==> config.mk <==
export PLATFORM = ihp-sg13g2
export DESIGN_NAME = bus_tx_fifo_flat
export DESIGN_NICKNAME = d
export VERILOG_FILES = /design/src/rtl/bus_tx_fifo_if.sv /design/src/rtl/bus_tx_fifo.sv /design/src/flat_wrapper.sv
export SDC_FILE = /design/constraint.sdc
export NUM_CORES = 1
export LEC_CHECK = 0
export ABC_AREA = 1
export BUFFER_PORTS_ARGS = -buffer_cell sg13g2_buf_2
export CORE_MARGIN = 20
export CORE_UTILIZATION = 61
export DETAILED_ROUTE_END_ITERATION = 8
export PLACE_DENSITY = 0.85
export SLEW_MARGIN = 20
export SYNTH_ARGS = -nofsm -noshare
export SYNTH_HDL_FRONTEND = slang
export SYNTH_SLANG_ARGS = --single-unit
==> constraint.sdc <==
create_clock -name clk -period 2.1 [get_ports clk]
set_input_delay 0.21 -clock clk [delete_from_list [all_inputs] [get_ports clk]]
set_output_delay 0.21 -clock clk [all_outputs]
set_load 0.005 [all_outputs]
==> src/rtl/bus_tx_fifo_if.sv <==
// Host/bus-side signal bundle of the per-device transmit FIFO.
// The FIFO connects through the slave modport and its user through the master modport.
interface bus_tx_fifo_if #(
  parameter int pckg_sz   = 16,
  parameter int depth     = 16,
  parameter int ovf_cnt_w = 8
);
  localparam int CNT_W = $clog2(depth + 1);

  logic                 push;
  logic [pckg_sz-1:0]   D_push;
  logic                 pop;
  logic                 full;
  logic                 almost_full;
  logic                 pndng;
  logic [pckg_sz-1:0]   D_pop;
  logic [CNT_W-1:0]     count;
  logic                 overflow;
  logic [ovf_cnt_w-1:0] ovf_cnt;

  modport master (
    output push, D_push, pop,
    input  full, almost_full, pndng, D_pop, count, overflow, ovf_cnt
  );

  modport slave (
    input  push, D_push, pop,
    output full, almost_full, pndng, D_pop, count, overflow, ovf_cnt
  );
endinterface

==> src/rtl/bus_tx_fifo.sv <==
// Per-device first-word-fall-through transmit FIFO feeding the bus arbiter.
// The head entry is held in its own register so D_pop never depends
// combinationally on push/pop. Dropped pushes are counted (saturating).
module bus_tx_fifo #(
  parameter int pckg_sz         = 16,
  parameter int depth           = 16,
  parameter int almost_full_lvl = 14,
  parameter int ovf_cnt_w       = 8
) (
  input logic          clk,
  input logic          reset,
  bus_tx_fifo_if.slave bus
);
  localparam int CNT_W = $clog2(depth + 1);
  localparam int PTR_W = (depth > 1) ? $clog2(depth) : 1;

  localparam logic [CNT_W-1:0]     DEPTH_C    = CNT_W'(depth);
  localparam logic [CNT_W-1:0]     AF_LVL_C   = CNT_W'(almost_full_lvl);
  localparam logic [CNT_W-1:0]     ONE_C      = CNT_W'(1);
  localparam logic [PTR_W-1:0]     PTR_LAST_C = PTR_W'(depth - 1);
  localparam logic [ovf_cnt_w-1:0] OVF_MAX_C  = '1;

  // Pointer advance with explicit wrap so depth need not be a power of two.
  function automatic logic [PTR_W-1:0] ptr_inc(input logic [PTR_W-1:0] p);
    logic [PTR_W-1:0] r;
    if (p == PTR_LAST_C) begin
      r = '0;
    end else begin
      r = p + PTR_W'(1);
    end
    return r;
  endfunction

  logic [pckg_sz-1:0]   mem_q [depth];
  logic [PTR_W-1:0]     wr_ptr_q, wr_ptr_d;
  logic [PTR_W-1:0]     rd_ptr_q, rd_ptr_d;
  logic [CNT_W-1:0]     count_q, count_d;
  logic [pckg_sz-1:0]   head_q, head_d;
  logic                 ovf_q, ovf_d;
  logic [ovf_cnt_w-1:0] ovf_cnt_q, ovf_cnt_d;
  logic                 pop_valid_s;
  logic                 push_acc_s;
  logic                 drop_s;

  // Next-state computation: accept/drop decisions, pointers, occupancy and next head.
  always_comb begin
    pop_valid_s = bus.pop && (count_q != '0);
    push_acc_s  = bus.push && ((count_q != DEPTH_C) || pop_valid_s);
    drop_s      = bus.push && !push_acc_s;

    if (push_acc_s) begin
      wr_ptr_d = ptr_inc(wr_ptr_q);
    end else begin
      wr_ptr_d = wr_ptr_q;
    end

    if (pop_valid_s) begin
      rd_ptr_d = ptr_inc(rd_ptr_q);
    end else begin
      rd_ptr_d = rd_ptr_q;
    end

    case ({push_acc_s, pop_valid_s})
      2'b10:   count_d = count_q + ONE_C;
      2'b01:   count_d = count_q - ONE_C;
      default: count_d = count_q;
    endcase

    // The head register mirrors mem[rd_ptr] except when the entry arriving
    // this cycle becomes the head directly (empty FIFO, or last entry popped).
    if (count_d == '0) begin
      head_d = '0;
    end else if (count_q == '0) begin
      head_d = bus.D_push;
    end else if (pop_valid_s) begin
      if (count_q == ONE_C) begin
        head_d = bus.D_push;
      end else begin
        head_d = mem_q[rd_ptr_d];
      end
    end else begin
      head_d = head_q;
    end

    ovf_d = drop_s;
    if (drop_s && (ovf_cnt_q != OVF_MAX_C)) begin
      ovf_cnt_d = ovf_cnt_q + ovf_cnt_w'(1);
    end else begin
      ovf_cnt_d = ovf_cnt_q;
    end
  end

  // Control state: synchronous reset discards in-flight data and statistics.
  always_ff @(posedge clk) begin
    if (reset) begin
      wr_ptr_q  <= '0;
      rd_ptr_q  <= '0;
      count_q   <= '0;
      head_q    <= '0;
      ovf_q     <= 1'b0;
      ovf_cnt_q <= '0;
    end else begin
      wr_ptr_q  <= wr_ptr_d;
      rd_ptr_q  <= rd_ptr_d;
      count_q   <= count_d;
      head_q    <= head_d;
      ovf_q     <= ovf_d;
      ovf_cnt_q <= ovf_cnt_d;
    end
  end

  // Storage write on accepted push; contents are intentionally not reset.
  always_ff @(posedge clk) begin
    if (!reset && push_acc_s) begin
      mem_q[wr_ptr_q] <= bus.D_push;
    end else begin
      mem_q[wr_ptr_q] <= mem_q[wr_ptr_q];
    end
  end

  assign bus.count       = count_q;
  assign bus.full        = (count_q == DEPTH_C);
  assign bus.almost_full = (count_q >= AF_LVL_C);
  assign bus.pndng       = (count_q != '0);
  assign bus.D_pop       = head_q;
  assign bus.overflow    = ovf_q;
  assign bus.ovf_cnt     = ovf_cnt_q;
endmodule
==> src/flat_wrapper.sv <==
// flat-port wrapper written by rule: the top's interface ports become plain ports
module bus_tx_fifo_flat 
#(
  parameter int pckg_sz         = 16,
  parameter int depth           = 16,
  parameter int almost_full_lvl = 14,
  parameter int ovf_cnt_w       = 8
)
  (clk, reset, bus_push, bus_D_push, bus_pop, bus_full, bus_almost_full, bus_pndng, bus_D_pop, bus_count, bus_overflow, bus_ovf_cnt);
  bus_tx_fifo_if #(.pckg_sz(pckg_sz), .depth(depth), .ovf_cnt_w(ovf_cnt_w)) bus_i ();
  input logic clk;
  input logic reset;
  input wire logic [$bits(bus_i.push)-1:0] bus_push;
  input wire logic [$bits(bus_i.D_push)-1:0] bus_D_push;
  input wire logic [$bits(bus_i.pop)-1:0] bus_pop;
  output wire logic [$bits(bus_i.full)-1:0] bus_full;
  output wire logic [$bits(bus_i.almost_full)-1:0] bus_almost_full;
  output wire logic [$bits(bus_i.pndng)-1:0] bus_pndng;
  output wire logic [$bits(bus_i.D_pop)-1:0] bus_D_pop;
  output wire logic [$bits(bus_i.count)-1:0] bus_count;
  output wire logic [$bits(bus_i.overflow)-1:0] bus_overflow;
  output wire logic [$bits(bus_i.ovf_cnt)-1:0] bus_ovf_cnt;
  assign bus_i.push = bus_push;
  assign bus_i.D_push = bus_D_push;
  assign bus_i.pop = bus_pop;
  assign bus_full = bus_i.full;
  assign bus_almost_full = bus_i.almost_full;
  assign bus_pndng = bus_i.pndng;
  assign bus_D_pop = bus_i.D_pop;
  assign bus_count = bus_i.count;
  assign bus_overflow = bus_i.overflow;
  assign bus_ovf_cnt = bus_i.ovf_cnt;
  bus_tx_fifo #(.pckg_sz(pckg_sz), .depth(depth), .almost_full_lvl(almost_full_lvl), .ovf_cnt_w(ovf_cnt_w)) u_core (.clk(clk), .reset(reset), .bus(bus_i));
endmodule
==> results of run 1 <==
worst paths after layout:
path                                   endpoint
max           u_core.bus.D_pop[12]$_SDFFE_PP0P_
min          u_core.bus.ovf_cnt[1]$_SDFFE_PP0P_
max reg2reg   u_core.bus.D_pop[12]$_SDFFE_PP0P_
min reg2reg       u_core.mem_q[15][3]$_DFFE_PP_
report_power, final:
group	internal, mW	switching [mW]
clock	3.07	1.64
sequential	8.29	0.198
combinational	1.42	2.11
registers in the layout, summed over array words and instances (netlist names):
signal	count
u_core.bus.ovf_cnt	8
u_core.bus.D_pop	16
u_core.wr_ptr_q	4
u_core.rd_ptr_q	4
u_core.bus.overflow	1
u_core.bus.count	5
u_core.mem_q	256
logic make-up after synthesis:
| logic type | count (synthesis) | share of synthesized area (%) |
|---|---|---|
| xor gates and xnor gates | 6 | 0.324 |
| DFF | 294 | 53.5 |
| and+or+nand+nor | 899 | 29.3 |
| AOI/OAI and AO/OA | 306 | 10.5 |
| other | 1 | 0.0270 |
| buffers and inverters | 189 | 6.31 |
cell type report:
| cell class | count | area share, % |
|---|---|---|
| inverter | 55 | 1.00 |
| clock buffer | 49 | 6.28 |
| multi-input combinational | 1211 | 33.5 |
| sequential | 294 | 44.7 |
| timing repair buffer | 303 | 7.88 |
| tie | 294 | 6.62 |
| clock inverter | 1 | 0.0225 |
critical path, cell delays in order (launching register included):
cell	delay [ns]
dfrbpq_1	0.21
nor2_1	0.06
nand3_1	0.05
buf_4	0.10
nand3_1	0.16
nor2_2	0.10
nand2_2	0.09
nand2_2	0.13
buf_1	0.12
buf_8	0.09
buf_8	0.08
buf_1	0.17
nand2b_1	0.14
nand3_1	0.07
nand3_1	0.08
nand3_1	0.05
nand2_1	0.08
nand2_1	0.05
a21oi_1	0.07
per-layer routing:
metal / wire length, um / share of wire (%) / vias to the layer above
Metal2: 28600 / 51 / 5969
Metal5: 93 / 0.17 / -
Metal3: 23700 / 43 / 534
Metal1: - / - / 6587
Metal4: 3250 / 5.8 / 4
cell usage in the layout (no fill, tap or decap), types with 13 or more instances in the layout:
cell type	Yosys	final
nand2_1	329	327
tiehi	1	294
dfrbpq_1	294	292
o21ai_1	264	264
nand3_1	207	207
buf_1	72	202
nand2b_1	165	165
buf_2	37	80
nand3b_1	78	78
nor2_1	66	65
inv_1	50	50
buf_16	2	40
a21oi_1	30	29
nand2b_2	17	17
buf_4	13	16
buf_8	10	14
nand2_2	11	13
what timing repair did:
| item | in CTS | in global routing |
|---|---|---|
| pin swaps | 1 | 6 |
| setup buffers | 2 | 12 |
| hold endpoints to repair | 0 | 0 |
| setup endpoints to repair | 4 | 22 |
| cloned | 0 | 0 |
| resized for setup | 1 | 13 |
through the flow:
stage | setup slack, ns | util, % | hold slack, ns | cells | total power, mW
after CTS | 0.0535 | 75.0 | 0.0671 | 2195 | 16.6
after global placement | 0.0546 | 70.2 | 0.274 | 2143 | 11.8
after global routing | -0.0170 | 75.3 | 0.0800 | 2207 | 17.3
after floorplan | 0.578 | - | 0.266 | 1988 | 10.9
final | 0.0941 | 75.3 | 0.100 | 2207 | 16.7
after detailed placement | -0.0944 | 70.2 | 0.279 | 2143 | 11.9
==> impl_metrics.tcl, run 1 <==
set metrics [dict create \
    clk_latency_ns 0.31 \
    status "finished, final reports clean" \
    layout.nets 2225 \
    synth_top_cell_by_area "dfrbpq_1" \
    hold_viol 0 \
    multi_input_area_um2 10800 \
    io_pins 53 \
    fin_area_um2 32300 \
    dieWidth_um 250 \
    cts_made_buffers 46 \
    worst-path-max-fanout 8 \
    cp-end-kind "flop" \
    clk_path_buf_depth 3 \
    cts.sinks 294 \
    n_tap_cell 0 \
    root_buffer "buf_8" \
    fin_crit_ns 2.01 \
    grt_usage_pct 11.6 \
    fin_setup_tns_ns 0 \
    postRouteAntennaNets 0 \
    drt_iter0_drc 752 \
    yosysSeqAreaShare_pct 53.5 \
    use_metal3_pct 17.8 \
    yosys-top-cells-area "dfrbpq_1, o21ai_1, nand2_1" \
    yosys.cell_count.top_type "nand2_1" \
    area_growth_pct 19.9 \
    ys.flop_type "dfrbpq_1" \
    synth_commonest_cells "nand2_1, dfrbpq_1, o21ai_1, nand3_1, nand2b_1" \
    holdPathStages 2 \
    regArea_um2 14400 \
    clk_pin_slew_ns 0.03 \
    required_ns 2.29 \
    tightest_slew_ns 0.377 \
    via_per_inst 5.93 \
    irDropWorstVdd_mv 14.1 \
    place.detailed.hpwl_um 42000 \
    n_antenna_cell 0 \
    hp-class "primary input to flop" \
    grtUsagemetal2_pct 29.3 \
    num_vias 13100 \
    drive_above_1_share_pct 9.42 \
    gr-total-overflow 0 \
    die_area_um2 62500 \
    start_kind "flop" \
    dpl-instance-area_um2 30100 \
    core_area_um2 42800 \
    start_util_pct 62.8 \
    power.density_nw_per_um2 519 \
    startpoint "u_core.bus.count[4]$_SDFF_PP0_" \
    drc 0 \
    worstPathArrival_ns 2.19 \
    io_buffers 52 \
    cts_tree "built" \
    drt-wirelength-per-cell_um 25.2 \
    synth_top_area_share_pct 53.5 \
    static-leakage-power_nw 870 \
    finalSetupViolations 0 \
    crit_type "flop to flop" \
    die_h_um 250 \
    yosysUniqueCellTypes 32 \
    slew_viol_final 0 \
    synth_area_um2 26900 \
    clock-skew-final_ns 0.00612 \
    grt_antenna_before_repair 0 \
    finalCritPeriodShare_pct 95.5 \
    min_from "reset" \
    synth_seq_cells 294 \
    yosys_warnings 1 \
    gp_congestion 0.477 \
    grt_pass1_vias 12700 \
    fmax_mhz 499 \
    fanout_violations 0 \
    top_usage_layer "Metal2" \
    maxSlewHeadroom_pct 85.0 \
    metal4_usage_pct 0.540 \
    htree_num_levels 3 \
    avgSynthCellArea_um2 15.9 \
    num_rows 54 \
    grt_max_degree 9 \
    dr.pass1.iters 4 \
    r2r-start "u_core.bus.count[4]$_SDFF_PP0_" \
    drv_cap 0 \
    fillers 1802 \
    routed_wl_um 55700 \
    grt_pass1_wl_um 86000 \
    synthCells 1695 \
    holdBufCountCts 0 \
    r2r_slack_ns 0.09 \
    worst-r2r-cell-count 18 \
]
Note: power is estimated with default switching activity, not from simulation.
==> inputs of run 2 (changes only) <==
Settings changed: CORE_UTILIZATION 61 to 45, PLACE_DENSITY 0.85 to 0.66.
==> impl_metrics.tcl, run 2 (synthesis results as in run 1) <==
set metrics [dict create \
    status "finished, final reports clean" \
    die_area_um2 80900 \
    holdBufCountCts 0 \
    r2r-start "u_core.bus.count[1]$_SDFF_PP0_" \
    num_rows 63 \
    io_buffers 52 \
    whs_ns 0.117 \
    drt-wirelength-per-cell_um 24.6 \
    area_growth_pct 19.7 \
    clk_pin_slew_ns 0.03 \
    place.detailed.hpwl_um 41900 \
    static-leakage-power_nw 1790 \
    gp_congestion 0.491 \
    fillers 3257 \
    postRouteAntennaNets 0 \
    crit_type "flop to flop" \
    reg2reg_to "u_core.bus.D_pop[10]$_SDFFE_PP0P_" \
    highest_layer "Metal4" \
    dr.pass1.iters 4 \
    gr-total-overflow 0 \
    power.density_nw_per_um2 521 \
    finalSetupViolations 0 \
    hp-class "primary input to flop" \
    worstPathArrival_ns 2.10 \
    drive_above_1_share_pct 9.29 \
    layout_common_cells "nand2_1, dfrbpq_1, tiehi" \
    clock-skew-final_ns 0.00714 \
    root_buffer "buf_8" \
    required_ns 2.28 \
    drt-metal2-wl_um 27200 \
    grt_antenna_before_repair 0 \
    fmax_mhz 521 \
    layout.nets 2213 \
    routed_wl_um 54100 \
    hold_end "u_core.bus.D_pop[0]$_SDFFE_PP0P_" \
    layout.cells.non_filler 2195 \
    htree_num_levels 3 \
    cts.sinks 294 \
    maxSlewHeadroom_pct 84.7 \
    grt_pass1_wl_um 84100 \
    slew_viol_final 0 \
    finalCritPeriodShare_pct 91.4 \
    num_vias 12300 \
    multi_input_area_um2 10800 \
    dr_wl_metal3_um 25800 \
    drt_iter0_drc 583 \
    n_antenna_cell 0 \
    drv_cap 0 \
    regArea_um2 14400 \
    r2r_slack_ns 0.18 \
    fanout_violations 0 \
    wl_metal4_um 1080 \
    drc 0 \
    irDropWorstVdd_mv 16.8 \
    grt_max_degree 9 \
    fin_crit_ns 1.92 \
    hold_viol 0 \
    holdPathStages 3 \
    rsz0062_at_grt "no" \
    dieWidth_um 285 \
    largest_reg_flops 256 \
    clk_latency_ns 0.31 \
    fin_setup_tns_ns 0 \
    cp-end-kind "flop" \
    start_kind "flop" \
    clk_path_buf_depth 3 \
    n_tap_cell 0 \
    start_util_pct 46.2 \
    worst-r2r-cell-count 14 \
    power_mw 16.8 \
    cts_tree "built" \
    regMostFlops "u_core.mem_q" \
    via_per_inst 5.58 \
    cts_made_buffers 46 \
    grt_usage_pct 8.69 \
    min_from "bus_D_push[0]" \
    worst-path-max-fanout 8 \
    final_common_cell "nand2_1" \
    die_h_um 285 \
    tightest_slew_ns 0.383 \
    core_area_um2 58200 \
    io_pins 53 \
    dp_cells 2139 \
    grt_pass1_vias 12600 \
]
[run 2: stage by stage]
step	utilization, %	instance area [um2]	setup WS, ns
final	55.3	32200	0.180
after global routing	55.3	32200	0.00555
after CTS	55.2	32100	0.0938
after detailed placement	51.7	30100	0.115
after global placement	51.7	30100	0.158
after floorplan	-	29000	0.578
[run 2: timing repair]
| item | 4_1_cts | 5_1_grt |
|---|---|---|
| setup buffers | 0 | 6 |
| resized for setup | 0 | 6 |
| endpoints found under the setup margin | 0 | 13 |
[run 2: power breakdown]
part           switching [mW]  internal, mW
combinational            2.08          1.46
clock                    1.66          3.07
sequential              0.201          8.29
[run 2: layout make-up]
type	instances	area share (%)
Timing Repair Buffer	291	7.78
Clock inverter	1	0.0225
Sequential cell	294	44.7
Inverter	55	1.00
Clock buffer	49	6.29
Tie cell	294	6.63
Multi-Input combinational cell	1211	33.5
[run 2: critical path: stages, from the launching register on]
cell and delay, ns:
dfrbpq_1 0.26, nor2_2 0.07, nand3_1 0.05, buf_4 0.10, nand4_1 0.15, nand2_1 0.12
buf_1 0.25, buf_1 0.23, nand3b_1 0.15, nand3_1 0.08, nand3_1 0.09, nand3_1 0.07
nand2_1 0.06, nand2_1 0.05, a21oi_2 0.05
[run 2: how the worst max path moves through the flow]
stage	cells after the start	endpoint	from	slack, ns
floorplan	17	u_core.bus.D_pop[10]$_SDFFE_PP0P_	u_core.bus.count[1]$_SDFF_PP0_	0.58
global placement	15	u_core.bus.D_pop[4]$_SDFFE_PP0P_	u_core.bus.count[2]$_SDFF_PP0_	0.16
detailed placement	13	u_core.bus.D_pop[14]$_SDFFE_PP0P_	u_core.bus.count[2]$_SDFF_PP0_	0.12
CTS	13	u_core.bus.D_pop[14]$_SDFFE_PP0P_	u_core.bus.count[2]$_SDFF_PP0_	0.09
global route	9	u_core.mem_q[5][9]$_DFFE_PP_	u_core.bus.count[2]$_SDFF_PP0_	0.006
finish	14	u_core.bus.D_pop[10]$_SDFFE_PP0P_	u_core.bus.count[1]$_SDFF_PP0_	0.18
[run 2: metal layers]
metal / vias to the layer above / GRT usage, %
Metal5: - / 0
Metal4: 0 / 0.101
Metal3: 182 / 15.1
Metal2: 5528 / 20.0
Metal1: 6548 / -
==> inputs of run 3 (changes only) <==
Settings changed: RECOVER_POWER from default to 50.
==> impl_metrics.tcl, run 3 (synthesis results as in run 1) <==
set metrics [dict create \
    status "finished, final reports clean" \
    critical_path.max_stage_delay_ns 0.40 \
    hp-class "primary input to flop" \
    die_area_um2 80900 \
    reg2reg_to "u_core.mem_q[5][9]$_DFFE_PP_" \
    r2r_slack_ns 0.18 \
    regMostFlops "u_core.mem_q" \
    drc 0 \
    power.density_nw_per_um2 521 \
    clk_latency_ns 0.31 \
    place.detailed.hpwl_um 41900 \
    crit_slowest_cell "nand2_1" \
    clk_path_buf_depth 3 \
    crit_buf_inv 2 \
    comb_power_share_pct 21.0 \
    holdPathStages 3 \
    grt_pass1_vias 12600 \
    start_util_pct 46.2 \
    drive_above_1_share_pct 7.52 \
    clock-skew-final_ns 0.00760 \
    holdBufCountCts 0 \
    dr.pass1.iters 5 \
    clkPwrFrac_pct 28.3 \
    fmax_mhz 521 \
    layout.nets 2213 \
    postRouteAntennaNets 0 \
    cp-end-kind "flop" \
    grt_usage_pct 8.69 \
    die_h_um 285 \
    grt_max_degree 9 \
    root_buffer "buf_8" \
    setup_ws_ns 0.181 \
    cts_made_buffers 46 \
    cts_tree "built" \
    num_vias 12300 \
    crit_chain "inv_1 -> nand2_2 -> nor3_2 -> a21oi_1 -> nand2_1 -> nor3_2 -> nand2_1 -> buf_2 -> o21ai_1" \
    io_pins 53 \
    finalSetupViolations 0 \
    via_per_inst 5.59 \
    fillers 3275 \
    grt_pass1_wl_um 84100 \
    power.switching_mw 3.94 \
    crit_type "flop to flop" \
    irDropWorstVdd_mv 17.2 \
    grt_antenna_before_repair 0 \
    static-leakage-power_nw 1790 \
    hold_end "u_core.bus.D_pop[0]$_SDFFE_PP0P_" \
    regArea_um2 14400 \
    fin_crit_ns 1.92 \
    cpLargestDelayFamily "simple AND/OR/NAND/NOR gates" \
    start_kind "flop" \
    num_rows 63 \
    p_seq_share_pct 50.7 \
    gp_congestion 0.491 \
    core_area_um2 58200 \
    drt-wirelength-per-cell_um 24.6 \
    r2r-start "u_core.bus.count[2]$_SDFF_PP0_" \
    worst-path-max-fanout 8 \
    dp_slack_ns 0.115 \
    gr-total-overflow 0 \
    fin_setup_tns_ns 0 \
    clk_pin_slew_ns 0.03 \
    min_from "bus_D_push[0]" \
    final_common_cell "nand2_1" \
    worst-r2r-cell-count 9 \
    largest_reg_flops 256 \
    io_buffers 52 \
    worstPathArrival_ns 2.09 \
    hold_viol 0 \
    layout_common_cells "nand2_1, dfrbpq_1, tiehi" \
    dieWidth_um 285 \
    required_ns 2.27 \
    maxSlewHeadroom_pct 84.4 \
    n_antenna_cell 0 \
    swShare_pct 23.6 \
    drt_iter0_drc 579 \
    htree_num_levels 3 \
    slew_viol_final 0 \
    n_tap_cell 0 \
    routed_wl_um 54000 \
    cts.sinks 294 \
    intPower_mw 12.8 \
    drv_cap 0 \
    tightest_slew_ns 0.390 \
    fanout_violations 0 \
    area_growth_pct 19.4 \
    multi_input_area_um2 10800 \
    finalCritPeriodShare_pct 91.4 \
    rsz0062_at_grt "no" \
]
-- run 3: changes by cell type in the layout (fill, tap and decap cells not counted) --
cell     previous run  this run
nand2_1           328       329
buf_2              88        51
nand2_2            12        11
nor2b_2             1         0
buf_1             189       226
nor2b_1             6         7
-- run 3: worst min-delay path: stages --
cell,delay [ns]
buf_2,0.06
a21oi_1,0.06
a21oi_1,0.06
-- run 3: power groups by stage --
stage / Sequential [mW] / Combinational [mW] / Clock [mW]
6_report: 8.49 / 3.51 / 4.74
5_1_grt: 8.52 / 3.91 / 4.95
4_1_cts: 8.49 / 3.48 / 4.77
3_5_place_dp: 8.55 / 3.46 / 0
3_3_place_gp: 8.54 / 3.44 / 0
2_1_floorplan: 8.47 / 2.44 / 0
-- run 3: how the worst max path moves through the flow --
stage	start	endpoint	slack, ns	cells after the start
5_1_grt	u_core.bus.count[2]$_SDFF_PP0_	u_core.mem_q[5][9]$_DFFE_PP_	0.009	9
4_1_cts	u_core.bus.count[2]$_SDFF_PP0_	u_core.bus.D_pop[14]$_SDFFE_PP0P_	0.09	13
2_1_floorplan	u_core.bus.count[1]$_SDFF_PP0_	u_core.bus.D_pop[10]$_SDFFE_PP0P_	0.58	17
6_report	u_core.bus.count[2]$_SDFF_PP0_	u_core.mem_q[5][9]$_DFFE_PP_	0.18	9
3_3_place_gp	u_core.bus.count[2]$_SDFF_PP0_	u_core.bus.D_pop[4]$_SDFFE_PP0P_	0.16	15
3_5_place_dp	u_core.bus.count[2]$_SDFF_PP0_	u_core.bus.D_pop[14]$_SDFFE_PP0P_	0.12	13
-- run 3: through the flow --
stage / cells / area (um2) / hold WS (ns) / total power [mW] / util [%]
finish: 2195 / 32100 / 0.118 / 16.7 / 55.2
global route: 2195 / 32100 / 0.0794 / 17.4 / 55.2
CTS: 2189 / 32100 / 0.0893 / 16.7 / 55.2
detailed placement: 2139 / 30100 / 0.279 / 12.0 / 51.7
global placement: 2139 / 30100 / 0.274 / 12.0 / 51.7
floorplan: 1988 / 29000 / 0.266 / 10.9 / -
-- run 3: what timing repair did --
item                                   in CTS  in global routing
gates resized for setup                     0                  6
setup endpoints to repair                   0                 13
setup buffers                               0                  6
endpoints found under the hold margin       0                  0
-- run 3: metal layers --
layer   wire length, um  vias to the layer above  GRT usage (%)
Metal5                4                        -              0
Metal1                -                     6553              -
Metal3            25700                      187           15.1
Metal2            27100                     5524           20.0
Metal4             1130                        2          0.101
-- run 3: layout make-up --
class                           count  area share [%]
Sequential cell                   294            44.8
Tie cell                          294            6.64
Inverter                           55            1.01
Timing Repair Buffer              291            7.59
Clock buffer                       49            6.31
Multi-Input combinational cell   1211            33.6
Clock inverter                      1          0.0226
